$ cat src/rtl/io_pkg.sv
// rtl/io_pkg.sv - shared constants and types for the IO port device
package io_pkg;
    localparam int DATA_WIDTH_DEFAULT = 16;
    typedef logic [DATA_WIDTH_DEFAULT-1:0] io_word_t;
endpackage

$ cat src/rtl/sync_fifo.sv
// rtl/sync_fifo.sv - single-clock FIFO with registered occupancy count
// Callers qualify wr_en/rd_en; a write while full is legal only alongside a read.
module sync_fifo
    import io_pkg::*;
#(
    parameter int WIDTH = DATA_WIDTH_DEFAULT,
    parameter int DEPTH = 8,
    localparam int AW = $clog2(DEPTH),
    localparam int CW = AW + 1
) (
    input  logic             clk,
    input  logic             reset,
    input  logic             wr_en,
    input  logic [WIDTH-1:0] wr_data,
    input  logic             rd_en,
    output logic [WIDTH-1:0] rd_data,
    output logic [CW-1:0]    count,
    output logic             full,
    output logic             empty
);
    logic [WIDTH-1:0] mem [DEPTH];
    logic [AW-1:0]    wr_ptr;
    logic [AW-1:0]    rd_ptr;

    always_ff @(posedge clk or posedge reset) begin
        if (reset) begin
            wr_ptr <= '0;
            rd_ptr <= '0;
            count  <= '0;
        end else begin
            if (wr_en) wr_ptr <= wr_ptr + 1'b1;
            if (rd_en) rd_ptr <= rd_ptr + 1'b1;
            case ({wr_en, rd_en})
                2'b10:   count <= count + 1'b1;
                2'b01:   count <= count - 1'b1;
                default: count <= count;
            endcase
        end
    end

    // Storage needs no reset; validity is tracked by the pointers and count.
    always_ff @(posedge clk) begin
        if (wr_en) mem[wr_ptr] <= wr_data;
    end

    assign rd_data = mem[rd_ptr];
    assign full    = (count == CW'(DEPTH));
    assign empty   = (count == '0);
endmodule

$ cat src/rtl/io_port_device.sv
// rtl/io_port_device.sv - processor-facing IO peripheral with input and output FIFOs
module io_port_device
    import io_pkg::*;
#(
    parameter int DATA_WIDTH = DATA_WIDTH_DEFAULT,
    parameter int IN_DEPTH   = 8,
    parameter int OUT_DEPTH  = 8
) (
    input  logic                         clk,
    input  logic                         reset,
    input  logic                         ioe,
    input  logic                         ior,
    input  logic                         iow,
    input  logic [DATA_WIDTH-1:0]        port_out,
    output logic [DATA_WIDTH-1:0]        port_in,
    input  logic                         in_wr_valid,
    input  logic [DATA_WIDTH-1:0]        in_wr_data,
    output logic                         in_wr_ready,
    output logic                         out_rd_valid,
    output logic [DATA_WIDTH-1:0]        out_rd_data,
    input  logic                         out_rd_ready,
    output logic [$clog2(IN_DEPTH):0]    in_count,
    output logic [$clog2(OUT_DEPTH):0]   out_count,
    output logic                         in_underrun,
    output logic                         out_overflow
);
    logic                  rd_stb;
    logic                  wr_stb;
    logic                  write_pending;
    logic                  in_full;
    logic                  in_empty;
    logic                  in_push;
    logic                  in_pop;
    logic [DATA_WIDTH-1:0] in_head;
    logic                  out_full;
    logic                  out_empty;
    logic                  out_push;
    logic                  out_pop;

    assign rd_stb = ioe & ior;
    assign wr_stb = ioe & iow;

    assign in_wr_ready = ~in_full;
    assign in_push     = in_wr_valid & ~in_full;
    assign in_pop      = rd_stb & ~in_empty;

    // A capture into a full output FIFO still fits when the host pops that cycle.
    assign out_rd_valid = ~out_empty;
    assign out_pop      = out_rd_ready & ~out_empty;
    assign out_push     = write_pending & (~out_full | out_pop);

    sync_fifo #(.WIDTH(DATA_WIDTH), .DEPTH(IN_DEPTH)) u_in_fifo (
        .clk     (clk),
        .reset   (reset),
        .wr_en   (in_push),
        .wr_data (in_wr_data),
        .rd_en   (in_pop),
        .rd_data (in_head),
        .count   (in_count),
        .full    (in_full),
        .empty   (in_empty)
    );

    sync_fifo #(.WIDTH(DATA_WIDTH), .DEPTH(OUT_DEPTH)) u_out_fifo (
        .clk     (clk),
        .reset   (reset),
        .wr_en   (out_push),
        .wr_data (port_out),
        .rd_en   (out_pop),
        .rd_data (out_rd_data),
        .count   (out_count),
        .full    (out_full),
        .empty   (out_empty)
    );

    // port_out is registered in the processor, so the capture lags the strobe by one edge.
    always_ff @(posedge clk or posedge reset) begin
        if (reset) begin
            port_in       <= '0;
            write_pending <= 1'b0;
            in_underrun   <= 1'b0;
            out_overflow  <= 1'b0;
        end else begin
            if (!in_empty) port_in <= in_head;
            write_pending <= wr_stb;
            if (rd_stb && in_empty) in_underrun <= 1'b1;
            if (write_pending && out_full && !out_pop) out_overflow <= 1'b1;
        end
    end
endmodule

$ cat config.mk
export PLATFORM = ihp-sg13g2
export DESIGN_NAME = io_port_device
export DESIGN_NICKNAME = d
export VERILOG_FILES = /design/src/rtl/io_pkg.sv /design/src/rtl/sync_fifo.sv /design/src/rtl/io_port_device.sv
export SDC_FILE = /design/constraint.sdc
export NUM_CORES = 1
export LEC_CHECK = 0
export BUFFER_PORTS_ARGS = -buffer_cell sg13g2_buf_4
export CAP_MARGIN = 30
export CORE_UTILIZATION = 35
export DETAILED_ROUTE_END_ITERATION = 16
export GPL_TIMING_DRIVEN = 0
export SLEW_MARGIN = 20
export SYNTH_ARGS = -nofsm -noshare
export SYNTH_HDL_FRONTEND = slang
export SYNTH_SLANG_ARGS = --single-unit
$ cat constraint.sdc
create_clock -name clk -period 1.3 [get_ports clk]
set_input_delay 0.26 -clock clk [delete_from_list [all_inputs] [get_ports clk]]
set_output_delay 0.26 -clock clk [all_outputs]
set_load 0.005 [all_outputs]
==> results of run 1 <==
[power breakdown]
part / switching [W] / internal, W
sequential: 0.00156 / 0.0185
combinational: 0.00484 / 0.00827
clock: 0.00270 / 0.00497
total: 0.00910 / 0.0317
[worst max-delay path, stage by stage (launching register included)]
cell and delay, ns:
dfrbpq_1 0.18, buf_8 0.09, buf_16 0.07, buf_16 0.07, buf_2 0.08, mux4_1 0.22
mux2_1 0.14, buf_4 0.09
[cells in the mapped netlist]
| master | number | area (sq um) |
|---|---|---|
| mux4_1 | 48 | 1829 |
| nand3b_1 | 5 | 63.50 |
| or3_2 | 1 | 14.52 |
| buf_4 | 6 | 87.09 |
| nand2_1 | 25 | 181.4 |
| and4_1 | 2 | 29.03 |
| a21o_1 | 3 | 38.10 |
| mux2_1 | 268 | 4863 |
| xor2_1 | 2 | 29.03 |
| mux2_2 | 7 | 139.7 |
| and4_2 | 3 | 48.99 |
| tiehi | 1 | 7.258 |
| buf_1 | 54 | 391.9 |
| a21oi_2 | 1 | 14.52 |
| buf_2 | 23 | 208.7 |
| buf_16 | 3 | 136.1 |
| o21ai_1 | 87 | 789.3 |
| nor3_1 | 6 | 54.43 |
| a21oi_1 | 4 | 36.29 |
| inv_1 | 9 | 48.99 |
| or4_2 | 1 | 16.33 |
| and2_1 | 7 | 63.50 |
| nand2b_2 | 1 | 14.52 |
| nor2_1 | 12 | 87.09 |
| nand2b_1 | 66 | 598.8 |
| nor2b_1 | 5 | 45.36 |
| nand3_1 | 14 | 127.0 |
| or2_1 | 2 | 18.14 |
| nand4_1 | 6 | 65.32 |
| a221oi_1 | 1 | 14.52 |
| buf_8 | 29 | 684.0 |
| and3_1 | 2 | 25.40 |
| nor4_1 | 3 | 32.66 |
| dfrbpq_1 | 295 | 14450 |
| xnor2_1 | 11 | 159.7 |
[area by class of cell]
cell class | count | area (sq um) | area share, %
Sequential cell | 295 | 14470 | 44.47
Multi-Input combinational cell | 593 | 9429 | 28.98
Timing Repair Buffer | 187 | 3202 | 9.843
Clock buffer | 49 | 2027 | 6.229
Tie cell | 256 | 1858 | 5.710
Buffer | 100 | 1495 | 4.595
Inverter | 9 | 48.99 | 0.1506
Clock inverter | 1 | 5.443 | 0.01673
[registers in the layout (all words and copies together) (netlist names)]
name / count
u_in_fifo.count: 4
u_out_fifo.wr_ptr: 3
u_out_fifo.rd_ptr: 3
u_in_fifo.mem: 128
u_out_fifo.mem: 128
port_in: 16
out_overflow: 1
u_in_fifo.wr_ptr: 3
u_in_fifo.rd_ptr: 3
u_out_fifo.count: 4
in_underrun: 1
write_pending: 1
[kinds of logic (layout without fill, tap and decap cells)]
family                 count (synthesis)  in the layout  synth area share (%)
AO/OA/AOI/OAI                         96             96                 3.513
AND/OR/NAND/NOR                      161            161                 5.847
XOR/XNOR                              13             13                0.7425
flip-flops                           295            295                 56.86
other                                  1            256               0.02856
buffers and inverters                124            346                 6.126
multiplexers                         323            323                 26.88
[timing repair]
item                                    4_1_cts  5_1_grt
hold buffers                                  0        0
endpoints found under the setup margin      252      240
gates resized for setup                     186       52
setup buffers                                32       51
endpoints found under the hold margin         0        0
pin swaps                                    11       10
[layer usage]
metal   part of all wire, %  vias up
Metal5                0.014        -
Metal4                  2.2        2
Metal3                   42      146
Metal2                   56     4078
Metal1                    -     4577
[final timing paths]
check                                startpoint              endpoint  slack, ns
max reg2reg                  u_in_fifo.count[3]  u_in_fifo.mem[2][15]      -0.04
min reg2reg                          port_in[1]            port_in[1]       0.29
min in group asynchronous                 reset            port_in[9]       0.53
min                                         ioe         write_pending        0.1
max                        u_out_fifo.rd_ptr[0]        out_rd_data[2]      -0.23
max in group asynchronous                 reset            port_in[7]       0.16
[metrics by stage]
step	setup WS, ns	hold slack [ns]	cells	area, sq um	utilization (%)
global route	-0.3232	0.04827	1490	32540	45.74
detailed placement	-0.5595	0.2792	1373	28380	39.91
finish	-0.2334	0.09523	1490	32540	45.74
CTS	-0.2298	0.05917	1448	32020	45.01
global placement	-0.4322	0.2765	1317	27980	39.33
floorplan	0.08211	0.2701	1268	27270	-
[layout by cell type (no fill, tap or decap), types with 12 or more instances in the layout]
master,n
buf_1,99
buf_16,67
buf_2,35
buf_4,59
buf_8,76
dfrbpq_1,285
mux2_1,267
mux4_1,48
nand2_1,25
nand2b_1,66
nand3_1,14
nor2_1,12
o21ai_1,87
tiehi,256
==> results by group, run 1 <==
Clock tree
  – CTS root buf: buf_8
  – Clk buf depth: 3
  – Worst-path clk slew: 0.03 ns
  – Clock Latency Late Sink: 0.32 ns
  – CTS Buf Count: 46
  – CTS Sinks: 295
  – CTS tree: built
  – H-tree depth: 3

Synth
  – Post-Syn Instances: 1013
  – Sequential area share after synthesis: 56.86%
  – Post-synthesis cell type count: 35
  – Synthesized cell area: 25410 sq um
  – Avg Inst Size Synth: 25.09 sq um
  – Seq cells post-synth: 295
  – YS warnings: 1

Cells and area
  – Area growth, synth to finish: 28.02%
  – Filler cells: 3910
  – # diodes: 0
  – # nets final: 1527
  – Layout cell share with drive strength beyond 1: 17.79%

Worst hold path
  – Min-delay worst type: in -> reg
  – Hold path depth: 2

Drt
  – DR WL Metal3: 21410 um
  – DRC viols: 0
  – Vias per Instance: 5.908
  – Routed wl Metal4: 1092 um
  – Routed wire length: 50710 um
  – Routed Antenna Nets: 0
  – DR pass1 iterations: 4
  – Metal2 Wirelength: 28200 um
  – Initial DRC count: 326
  – Avg WL per Cell: 34.03 um
  – Vias: 8803

Worst setup path
  – Cells on worst reg2reg path: 10
  – WP data arrival: 1.27 ns
  – Startpoint types: flip-flop
  – CP endpoint kind: output pin
  – Worst setup path category: reg -> out
  – Worst EP required: 1.04 ns
  – CP max FO: 8

STA
  – Setup-failing EPs final: 32
  – Max-fanout violation count: 0
  – Slew margin rel.: 86.84%
  – Fin worst setup slack: -0.2334 ns
  – Slew Limit Fails: 0
  – Post-route minimum period: 1.533 ns
  – Final critical-path share of the clock period: 118.0%
  – Final hold vios: 0
  – Max Clk Rate: 0.6521 GHz
  – TNS Setup: -3.245 ns
  – Worst slew pin tran: 0.3299 ns
  – Layout Skew: 0.01364 ns
  – RSZ-0062 raised after global routing: true

Global routing
  – Global-route wire length before repair: 73720 um
  – Metal4 global-route usage: 0.1100%
  – Busiest grt layer: Metal2
  – Gr ovfl total: 0
  – GRT Util Overall: 7.004%
  – Vias in the first global route: 9370
  – Initial antenna violation count: 0
  – Metal2 global-route usage: 17.66%
  – GR Util Metal3: 10.92%
  – Largest net degree at the start of global routing: 9

Floorplanning
  – I/O pin cnt: 83
  – Core Area: 71120 sq um
  – Initial core utilization: 35.73%
  – # rows: 70
  – Die H: 304.5 um
  – Die Wd: 304.5 um
  – Die ar.: 92700 sq um
  – Tap cells: 0

Flow run
  – # Max-Cap Violations: 0

Placement
  – Final GP Congestion: 0.4719
  – # port buffers: 49
  – Post-DP HPWL: 35280 um

Power
  – Total Power: 0.04079 W
  – Maximum vdd drop: 0.01277 V
  – Leak Pwr: 2700 nW
  – Power Dens Cells: 1254 nW/um^2

Run status
  – Status: complete, but fails checks
  – Failing checks: setup timing
Note: power is estimated with default switching activity, not from simulation.
==> run 2: changes to the inputs <==
--- a/config.mk
+++ b/config.mk
@@ -10,6 +10,7 @@
 export CORE_UTILIZATION = 35
 export DETAILED_ROUTE_END_ITERATION = 16
 export GPL_TIMING_DRIVEN = 0
+export HOLD_SLACK_MARGIN = 0.15
 export SLEW_MARGIN = 20
 export SYNTH_ARGS = -nofsm -noshare
 export SYNTH_HDL_FRONTEND = slang
==> constraint.sdc (replaced) <==
create_clock -name clk -period 1.9 [get_ports clk]
set_input_delay 0.38 -clock clk [delete_from_list [all_inputs] [get_ports clk]]
set_output_delay 0.38 -clock clk [all_outputs]
set_load 0.005 [all_outputs]
==> run 2 against run 1 <==
  * The flow now finishes without violations
  * First-iteration DRC count up 5.2%
  * Sequential power fell by 32%
  * Final area decreased by 6.3%
  * Power is 34% lower
  * Sequential share of layout area increased by 2.9 points
  * Hold slack better by 0.12 ns
  * Cell count is 4.6% lower
  * Die area unchanged
  * Utilization shrank 2.9 points
  * Largest power group unchanged
  * Clock skew grew 0.0031 ns
  * Count of clock-buffer cells in the layout is the same
  * Combinational power fell by 40%
==> results by group, run 2 (same netlist as run 1, synthesis figures left out) <==
Cells and area
  – Area growth, synth to finish: 19.93%
  – # nets final: 1458 (-4.5%)
  – Layout cell share with drive strength beyond 1: 13.44% (-4.3 points)
  – Most common cell after layout, fill and taps aside: dfrbpq_1
  – # diodes: 0 (unchanged)
  – Most frequent cells in the layout: dfrbpq_1 (294), mux2_1 (268), tiehi (256), buf_1 (91), o21ai_1 (87)
  – Biggest regs: u_in_fifo.mem: 128 flops, u_out_fifo.mem: 128 flops, port_in: 16 flops

Global routing
  – Vias in the first global route: 9188 (-1.9%)
  – Gr ovfl total: 0 (unchanged)
  – Initial antenna violation count: 0 (unchanged)
  – Largest net degree at the start of global routing: 9 (unchanged)
  – Global-route wire length before repair: 71690 um (-2.8%)
  – GRT Util Overall: 6.799% (-0.21 points)

Drt
  – Initial DRC count: 343 (+5.2%)
  – Avg WL per Cell: 33.96 um (-0.22%)
  – Routed Antenna Nets: 0 (unchanged)
  – Vias per Instance: 5.980 (+1.2%)
  – Vias: 8498 (-3.5%)
  – DRC viols: 0 (unchanged)
  – Routed wire length: 48260 um (-4.8%)
  – DR pass1 iterations: 4 (unchanged)

STA
  – Max Clk Rate: 0.5513 GHz
  – Setup-failing EPs final: 0 (-100%)
  – Final critical-path share of the clock period: 95.46%
  – Slew margin rel.: 80.38% (-6.5 points)
  – TNS Setup: 0 ns (+3.245 ns)
  – Final hold vios: 0 (unchanged)
  – Post-route minimum period: 1.814 ns
  – Layout Skew: 0.01677 ns (+0.003131 ns)
  – Fin worst setup slack: 0.08625 ns (+0.3197 ns)
  – Worst slew pin tran: 0.4920 ns (+0.1621 ns)
  – Slew Limit Fails: 0 (unchanged)
  – Max-fanout violation count: 0 (unchanged)
  – RSZ-0062 raised after global routing: false

Floorplanning
  – Core Area: 71120 sq um (unchanged)
  – Die Wd: 304.5 um (unchanged)
  – I/O pin cnt: 83 (unchanged)
  – # rows: 70 (unchanged)
  – Die H: 304.5 um (unchanged)
  – Die ar.: 92700 sq um (unchanged)
  – Initial core utilization: 35.73% (unchanged)
  – Tap cells: 0 (unchanged)

Worst setup path
  – R2R Path Start: u_in_fifo.count[1]
  – FF-to-FF End: u_in_fifo.mem[5][9]
  – Worst EP required: 2.09 ns (+1.05 ns)
  – WP data arrival: 2.00 ns (+0.73 ns)
  – Worst setup path category: reg -> reg
  – R2R Setup Slk: 0.09 ns (+0.13 ns)
  – CP max FO: 8 (unchanged)
  – Cells on worst reg2reg path: 10 (unchanged)
  – Startpoint types: flip-flop
  – CP endpoint kind: flip-flop

Power
  – NetSw: 0.005960 W (-35%)
  – Int Pwr: 0.02078 W (-34%)
  – Comb pwr share: 29.4% (-2.7 points)
  – Power Dens Cells: 877.5 nW/um^2 (-30%)
  – Maximum vdd drop: 0.008652 V (-32%)
  – Leak Pwr: 2773 nW (+2.7%)
  – Switching Share: 22.28% (-0.028 points)
  – Clk pwr share: 19.6% (+0.8 points)
  – Sequential fraction of design power: 51.1% (+2.0 points)

Clock tree
  – CTS root buf: buf_8
  – CTS Buf Count: 46 (unchanged)
  – H-tree depth: 3 (unchanged)
  – Clock Latency Late Sink: 0.32 ns (about the same)
  – Setup Buffers After CTS: 0 (-100%)
  – CTS Sinks: 295 (unchanged)
  – Worst-path clk slew: 0.03 ns (about the same)
  – CTS tree: built
  – Clk buf depth: 3 (unchanged)

Worst hold path
  – Hold path depth: 2 (unchanged)
  – Worst Hold Path EP: write_pending
  – Min-delay worst type: in -> reg
  – Hold Path Origin: ioe

Placement
  – Post-DP HPWL: 35280 um (unchanged)
  – Post-Place Worst Slack: -0.001611 ns (+0.5579 ns)
  – # port buffers: 49 (unchanged)
  – Final GP Congestion: 0.4719 (unchanged)

Run status
  – Status: finished clean

Flow run
  – # Max-Cap Violations: 0 (unchanged)
==> run 2: changes by cell type in the layout (fill, tap and decap cells not counted) <==
cell / delta
nor4_1: +2
dfrbpq_2: -9
mux2_1: +1
buf_8: -36
nor3_2: -1
dfrbpq_1: +9
nor4_2: -2
buf_4: -1
mux2_2: -1
buf_1: -8
nor3_1: +1
buf_16: -24
==> run 2: power by group through the flow <==
| stage | registers (W) | logic (W) | clock network [W] |
|---|---|---|---|
| floorplan | 0.0133 | 0.00558 | 0 |
| global placement | 0.0136 | 0.00757 | 0 |
| detailed placement | 0.0137 | 0.00788 | 0 |
| CTS | 0.0137 | 0.00796 | 0.00530 |
| global route | 0.0139 | 0.00851 | 0.00553 |
| finish | 0.0137 | 0.00785 | 0.00524 |
==> run 2: worst max path at each step <==
| stage | startpoint | endpoint | slack [ns] | cells past startpoint |
|---|---|---|---|---|
| floorplan | u_out_fifo.rd_ptr[0] | out_rd_data[0] | 0.58 | 4 |
| global placement | reset | port_in[1] | 0.05 | 2 |
| detailed placement | in_wr_valid | u_in_fifo.mem[3][13] | -0.002 | 10 |
| CTS | u_in_fifo.rd_ptr[1] | port_in[9] | 0.01 | 6 |
| global route | u_out_fifo.rd_ptr[0] | out_rd_data[13] | 0.007 | 6 |
| finish | u_in_fifo.count[1] | u_in_fifo.mem[5][9] | 0.09 | 10 |
==> run 2: repair_timing <==
action / CTS / global route
resized for setup: 14 / 11
hold buffers: 0 / 0
endpoints found under the hold margin: 0 / 0
endpoints found under the setup margin: 14 / 71
==> run 2: worst max-delay path: stages, from the launching register on <==
cell      delay (ns)
dfrbpq_1        0.24
buf_8           0.12
nor3_1          0.06
a21oi_2         0.12
buf_8           0.10
buf_1           0.15
and3_1          0.18
buf_8           0.11
buf_16          0.08
buf_1           0.29
mux2_1          0.24
==> run 2: final cells by class <==
class | instances | area (sq um)
fillers | 4049 | 40650
flip-flops and latches | 295 | 14450
multi-input cells | 593 | 9399
clock buffers | 49 | 2027
tie cells | 256 | 1858
plain buffers | 113 | 1499
repair buffers | 105 | 1188
inverters | 9 | 48.99
clock inverters | 1 | 5.443
==> run 2: per-stage QoR <==
stage | cell area, sq um | util [%] | hold WS [ns] | cells | total power (W)
final | 30480 | 42.85 | 0.2128 | 1421 | 0.02675
after global routing | 30480 | 42.85 | 0.1683 | 1421 | 0.02794
after global placement | 27980 | 39.33 | 0.2765 | 1317 | 0.02117
after floorplan | 27270 | - | 0.2701 | 1268 | 0.01890
after detailed placement | 28380 | 39.91 | 0.2792 | 1373 | 0.02158
after CTS | 30470 | 42.83 | 0.1792 | 1422 | 0.02692
==> run 2: routing by layer <==
metal	global-route usage, %	vias to the layer above	wire length, um
Metal1	-	4436	-
Metal4	0	4	562
Metal5	0	-	19
Metal3	10.83	112	21030
Metal2	16.96	3946	26650
==> run 3: changes to the inputs <==
==> constraint.sdc (replaced) <==
create_clock -name clk -period 1.9 [get_ports clk]
set_input_delay 0 -clock clk [delete_from_list [all_inputs] [get_ports clk]]
set_output_delay 0 -clock clk [all_outputs]
set_load 0.005 [all_outputs]
==> run 3 against run 2 <==
  * Sequential cell count is the same
  * Critical path depth stayed put
  * Combinational power up 0.9%
  * Cell count is 3.0% higher
  * Global-route usage is essentially flat
  * Sequential share of layout area shrank 0.94 points
  * Count of clock-buffer cells in the layout is the same
  * Clock power about the same
  * Clock skew shrank 0.00074 ns
  * Non-clock buffer count is 42 higher
  * Power hardly changed
  * Highest routed layer is now Metal4
==> results by group, run 3 (same netlist as run 1, synthesis figures left out) <==
Cells and area
  – Final instance area: 31090 sq um (+2.0%)
  – Non-filler cells in the finished layout: 1463 (+3.0%)
  – # diodes: 0 (unchanged)
  – # nets final: 1500 (+2.9%)
  – Biggest regs: u_in_fifo.mem: 128 flops, u_out_fifo.mem: 128 flops, port_in: 16 flops
  – Most frequent cells in the layout: dfrbpq_1 (295), mux2_1 (268), tiehi (256), buf_1 (98), o21ai_1 (87)
  – Most common cell after layout, fill and taps aside: dfrbpq_1
  – Final Util: 43.71% (+0.86 points)
  – Area growth, synth to finish: 22.33%
  – Layout cell share with drive strength beyond 1: 12.65% (-0.80 points)

Clock tree
  – Clk buf depth: 3 (unchanged)
  – CTS root buf: buf_8
  – CTS Buf Count: 46 (unchanged)
  – CTS tree: built
  – Clock Latency Late Sink: 0.32 ns (about the same)
  – H-tree depth: 3 (unchanged)
  – CTS Sinks: 295 (unchanged)
  – Worst-path clk slew: 0.03 ns (about the same)

Worst setup path
  – Worst-path cell chain: buf_8 -> nor3_1 -> a21oi_2 -> buf_8 -> buf_1 -> and3_1 -> buf_8 -> buf_16 -> buf_1 -> mux2_1
  – CP max FO: 8 (unchanged)
  – R2R Path Start: u_in_fifo.count[1]
  – CP top delay family: buffers and inverters
  – WP data arrival: 1.97 ns (-0.03 ns)
  – Critical-path top delay cell: buf_1
  – Worst path max stage delay: 0.29 ns (about the same)
  – Startpoint types: flip-flop
  – Cells on worst reg2reg path: 10 (unchanged)
  – Most used cell, CP: buf_8
  – CP endpoint kind: flip-flop
  – R2R Setup Slk: 0.12 ns (+0.03 ns)
  – FF-to-FF End: u_in_fifo.mem[5][9]
  – Worst setup path category: reg -> reg
  – Crit path buf inv count: 6 (unchanged)
  – Worst EP required: 2.09 ns (about the same)

Floorplanning
  – Initial core utilization: 35.73% (unchanged)
  – Die ar.: 92700 sq um (unchanged)
  – Tap cells: 0 (unchanged)
  – Die Wd: 304.5 um (unchanged)
  – Die H: 304.5 um (unchanged)
  – Core Area: 71120 sq um (unchanged)
  – I/O pin cnt: 83 (unchanged)
  – # rows: 70 (unchanged)

Worst hold path
  – Min-delay worst type: in -> async

Global routing
  – Vias in the first global route: 9349 (+1.8%)
  – Global-route wire length before repair: 72220 um (+0.73%)
  – Initial antenna violation count: 0 (unchanged)
  – Gr ovfl total: 0 (unchanged)
  – Largest net degree at the start of global routing: 9 (unchanged)
  – GRT Util Overall: 6.818% (+0.019 points)

Power
  – NetSw: 0.005950 W (-0.16%)
  – Maximum vdd drop: 0.008642 V (-0.12%)
  – Int Pwr: 0.02081 W (+0.11%)
  – Leak Pwr: 2747 nW (-0.95%)
  – Switching Share: 22.23% (-0.048 points)
  – Power Dens Cells: 860.7 nW/um^2 (-1.9%)
  – Total Power: 0.02676 W (about the same)
  – Sequential fraction of design power: 50.8% (-0.3 points)
  – Clk pwr share: 19.6% (about the same)
  – Comb pwr share: 29.6% (+0.2 points)

STA
  – Post-route minimum period: 1.782 ns (-0.03158 ns)
  – RSZ-0062 raised after global routing: false
  – Final hold vios: 0 (unchanged)
  – TNS Setup: 0 ns (unchanged)
  – Final critical-path share of the clock period: 93.80% (-1.7 points)
  – Setup-failing EPs final: 0 (unchanged)
  – Max Clk Rate: 0.5611 GHz (+1.8%)
  – Slew Limit Fails: 0 (unchanged)
  – Worst slew pin tran: 0.4626 ns (-0.02943 ns)
  – Max-fanout violation count: 0 (unchanged)
  – Layout Skew: 0.01603 ns (-0.0007391 ns)
  – Slew margin rel.: 81.55% (+1.2 points)

Placement
  – DP Cell Count: 1373 (unchanged)
  – # port buffers: 49 (unchanged)
  – Post-DP HPWL: 35280 um (unchanged)
  – Placed Area: 28380 sq um (unchanged)
  – Final GP Congestion: 0.4719 (unchanged)

Drt
  – Avg WL per Cell: 33.11 um (-2.5%)
  – DR pass1 iterations: 4 (unchanged)
  – Routed wire length: 48440 um (+0.38%)
  – Routed Antenna Nets: 0 (unchanged)
  – Vias: 8642 (+1.7%)
  – DRC viols: 0 (unchanged)
  – Vias per Instance: 5.907 (-1.2%)
  – Initial DRC count: 362 (+5.5%)

Run status
  – Status: finished clean

Flow run
  – # Max-Cap Violations: 0 (unchanged)
## run 3: changes by cell type in the layout (fill, tap and decap cells not counted)
cell / delta
dfrbpq_1: +1
dlygate4sd3_1: +40
dfrbpq_2: -1
buf_4: -3
buf_1: +7
buf_8: -2
## run 3: area by class of cell
class,count,area [sq um]
fillers,4011,40030
flip-flops and latches,295,14450
multi-input cells,593,9399
clock buffers,49,2027
tie cells,256,1858
repair buffers,145,1793
plain buffers,115,1508
inverters,9,48.99
clock inverters,1,5.443
## run 3: timing repair
item | in CTS | in global routing
hold endpoints to repair | 273 | 0
setup buffers | 0 | 0
hold buffers | 40 | 0
endpoints found under the setup margin | 0 | 66
gates resized for setup | 0 | 12
## run 3: worst max-delay path by stage
stage	slack, ns	cells past startpoint	startpoint	to
final	0.12	10	u_in_fifo.count[1]	u_in_fifo.mem[5][9]
after global routing	0.01	10	u_in_fifo.count[1]	u_in_fifo.mem[5][11]
after CTS	0.01	6	u_in_fifo.rd_ptr[1]	port_in[9]
after detailed placement	0.04	6	u_in_fifo.rd_ptr[1]	port_in[9]
after global placement	0.43	2	reset	port_in[1]
after floorplan	0.68	8	u_out_fifo.count[2]	u_out_fifo.mem[2][10]
## run 3: tightest hold or removal path: cells and delay by family
family	cells	cell delay, ns
buf+inv	3	0.40
## run 3: power groups by stage
stage,clock network [W],logic (W),registers (W)
after global placement,0,0.00757,0.0136
after global routing,0.00552,0.00859,0.0138
after floorplan,0,0.00558,0.0133
after detailed placement,0,0.00788,0.0137
final,0.00524,0.00792,0.0136
after CTS,0.00530,0.00802,0.0136
## run 3: stage by stage
stage	hold slack [ns]	setup WS, ns
after floorplan	0.08654	0.6821
after global placement	0.1591	0.4278
after detailed placement	0.1586	0.04045
after CTS	0.2663	0.01267
after global routing	0.2661	0.009779
final	0.2419	0.1178
## run 3: layer usage
layer	wire length (um)	up-vias	global-route usage, %	share of wire (%)
Metal2	26370	3999	17.00	54
Metal5	0	-	0	0
Metal1	-	4524	-	-
Metal4	896	0	0	1.8
Metal3	21180	119	10.87	44
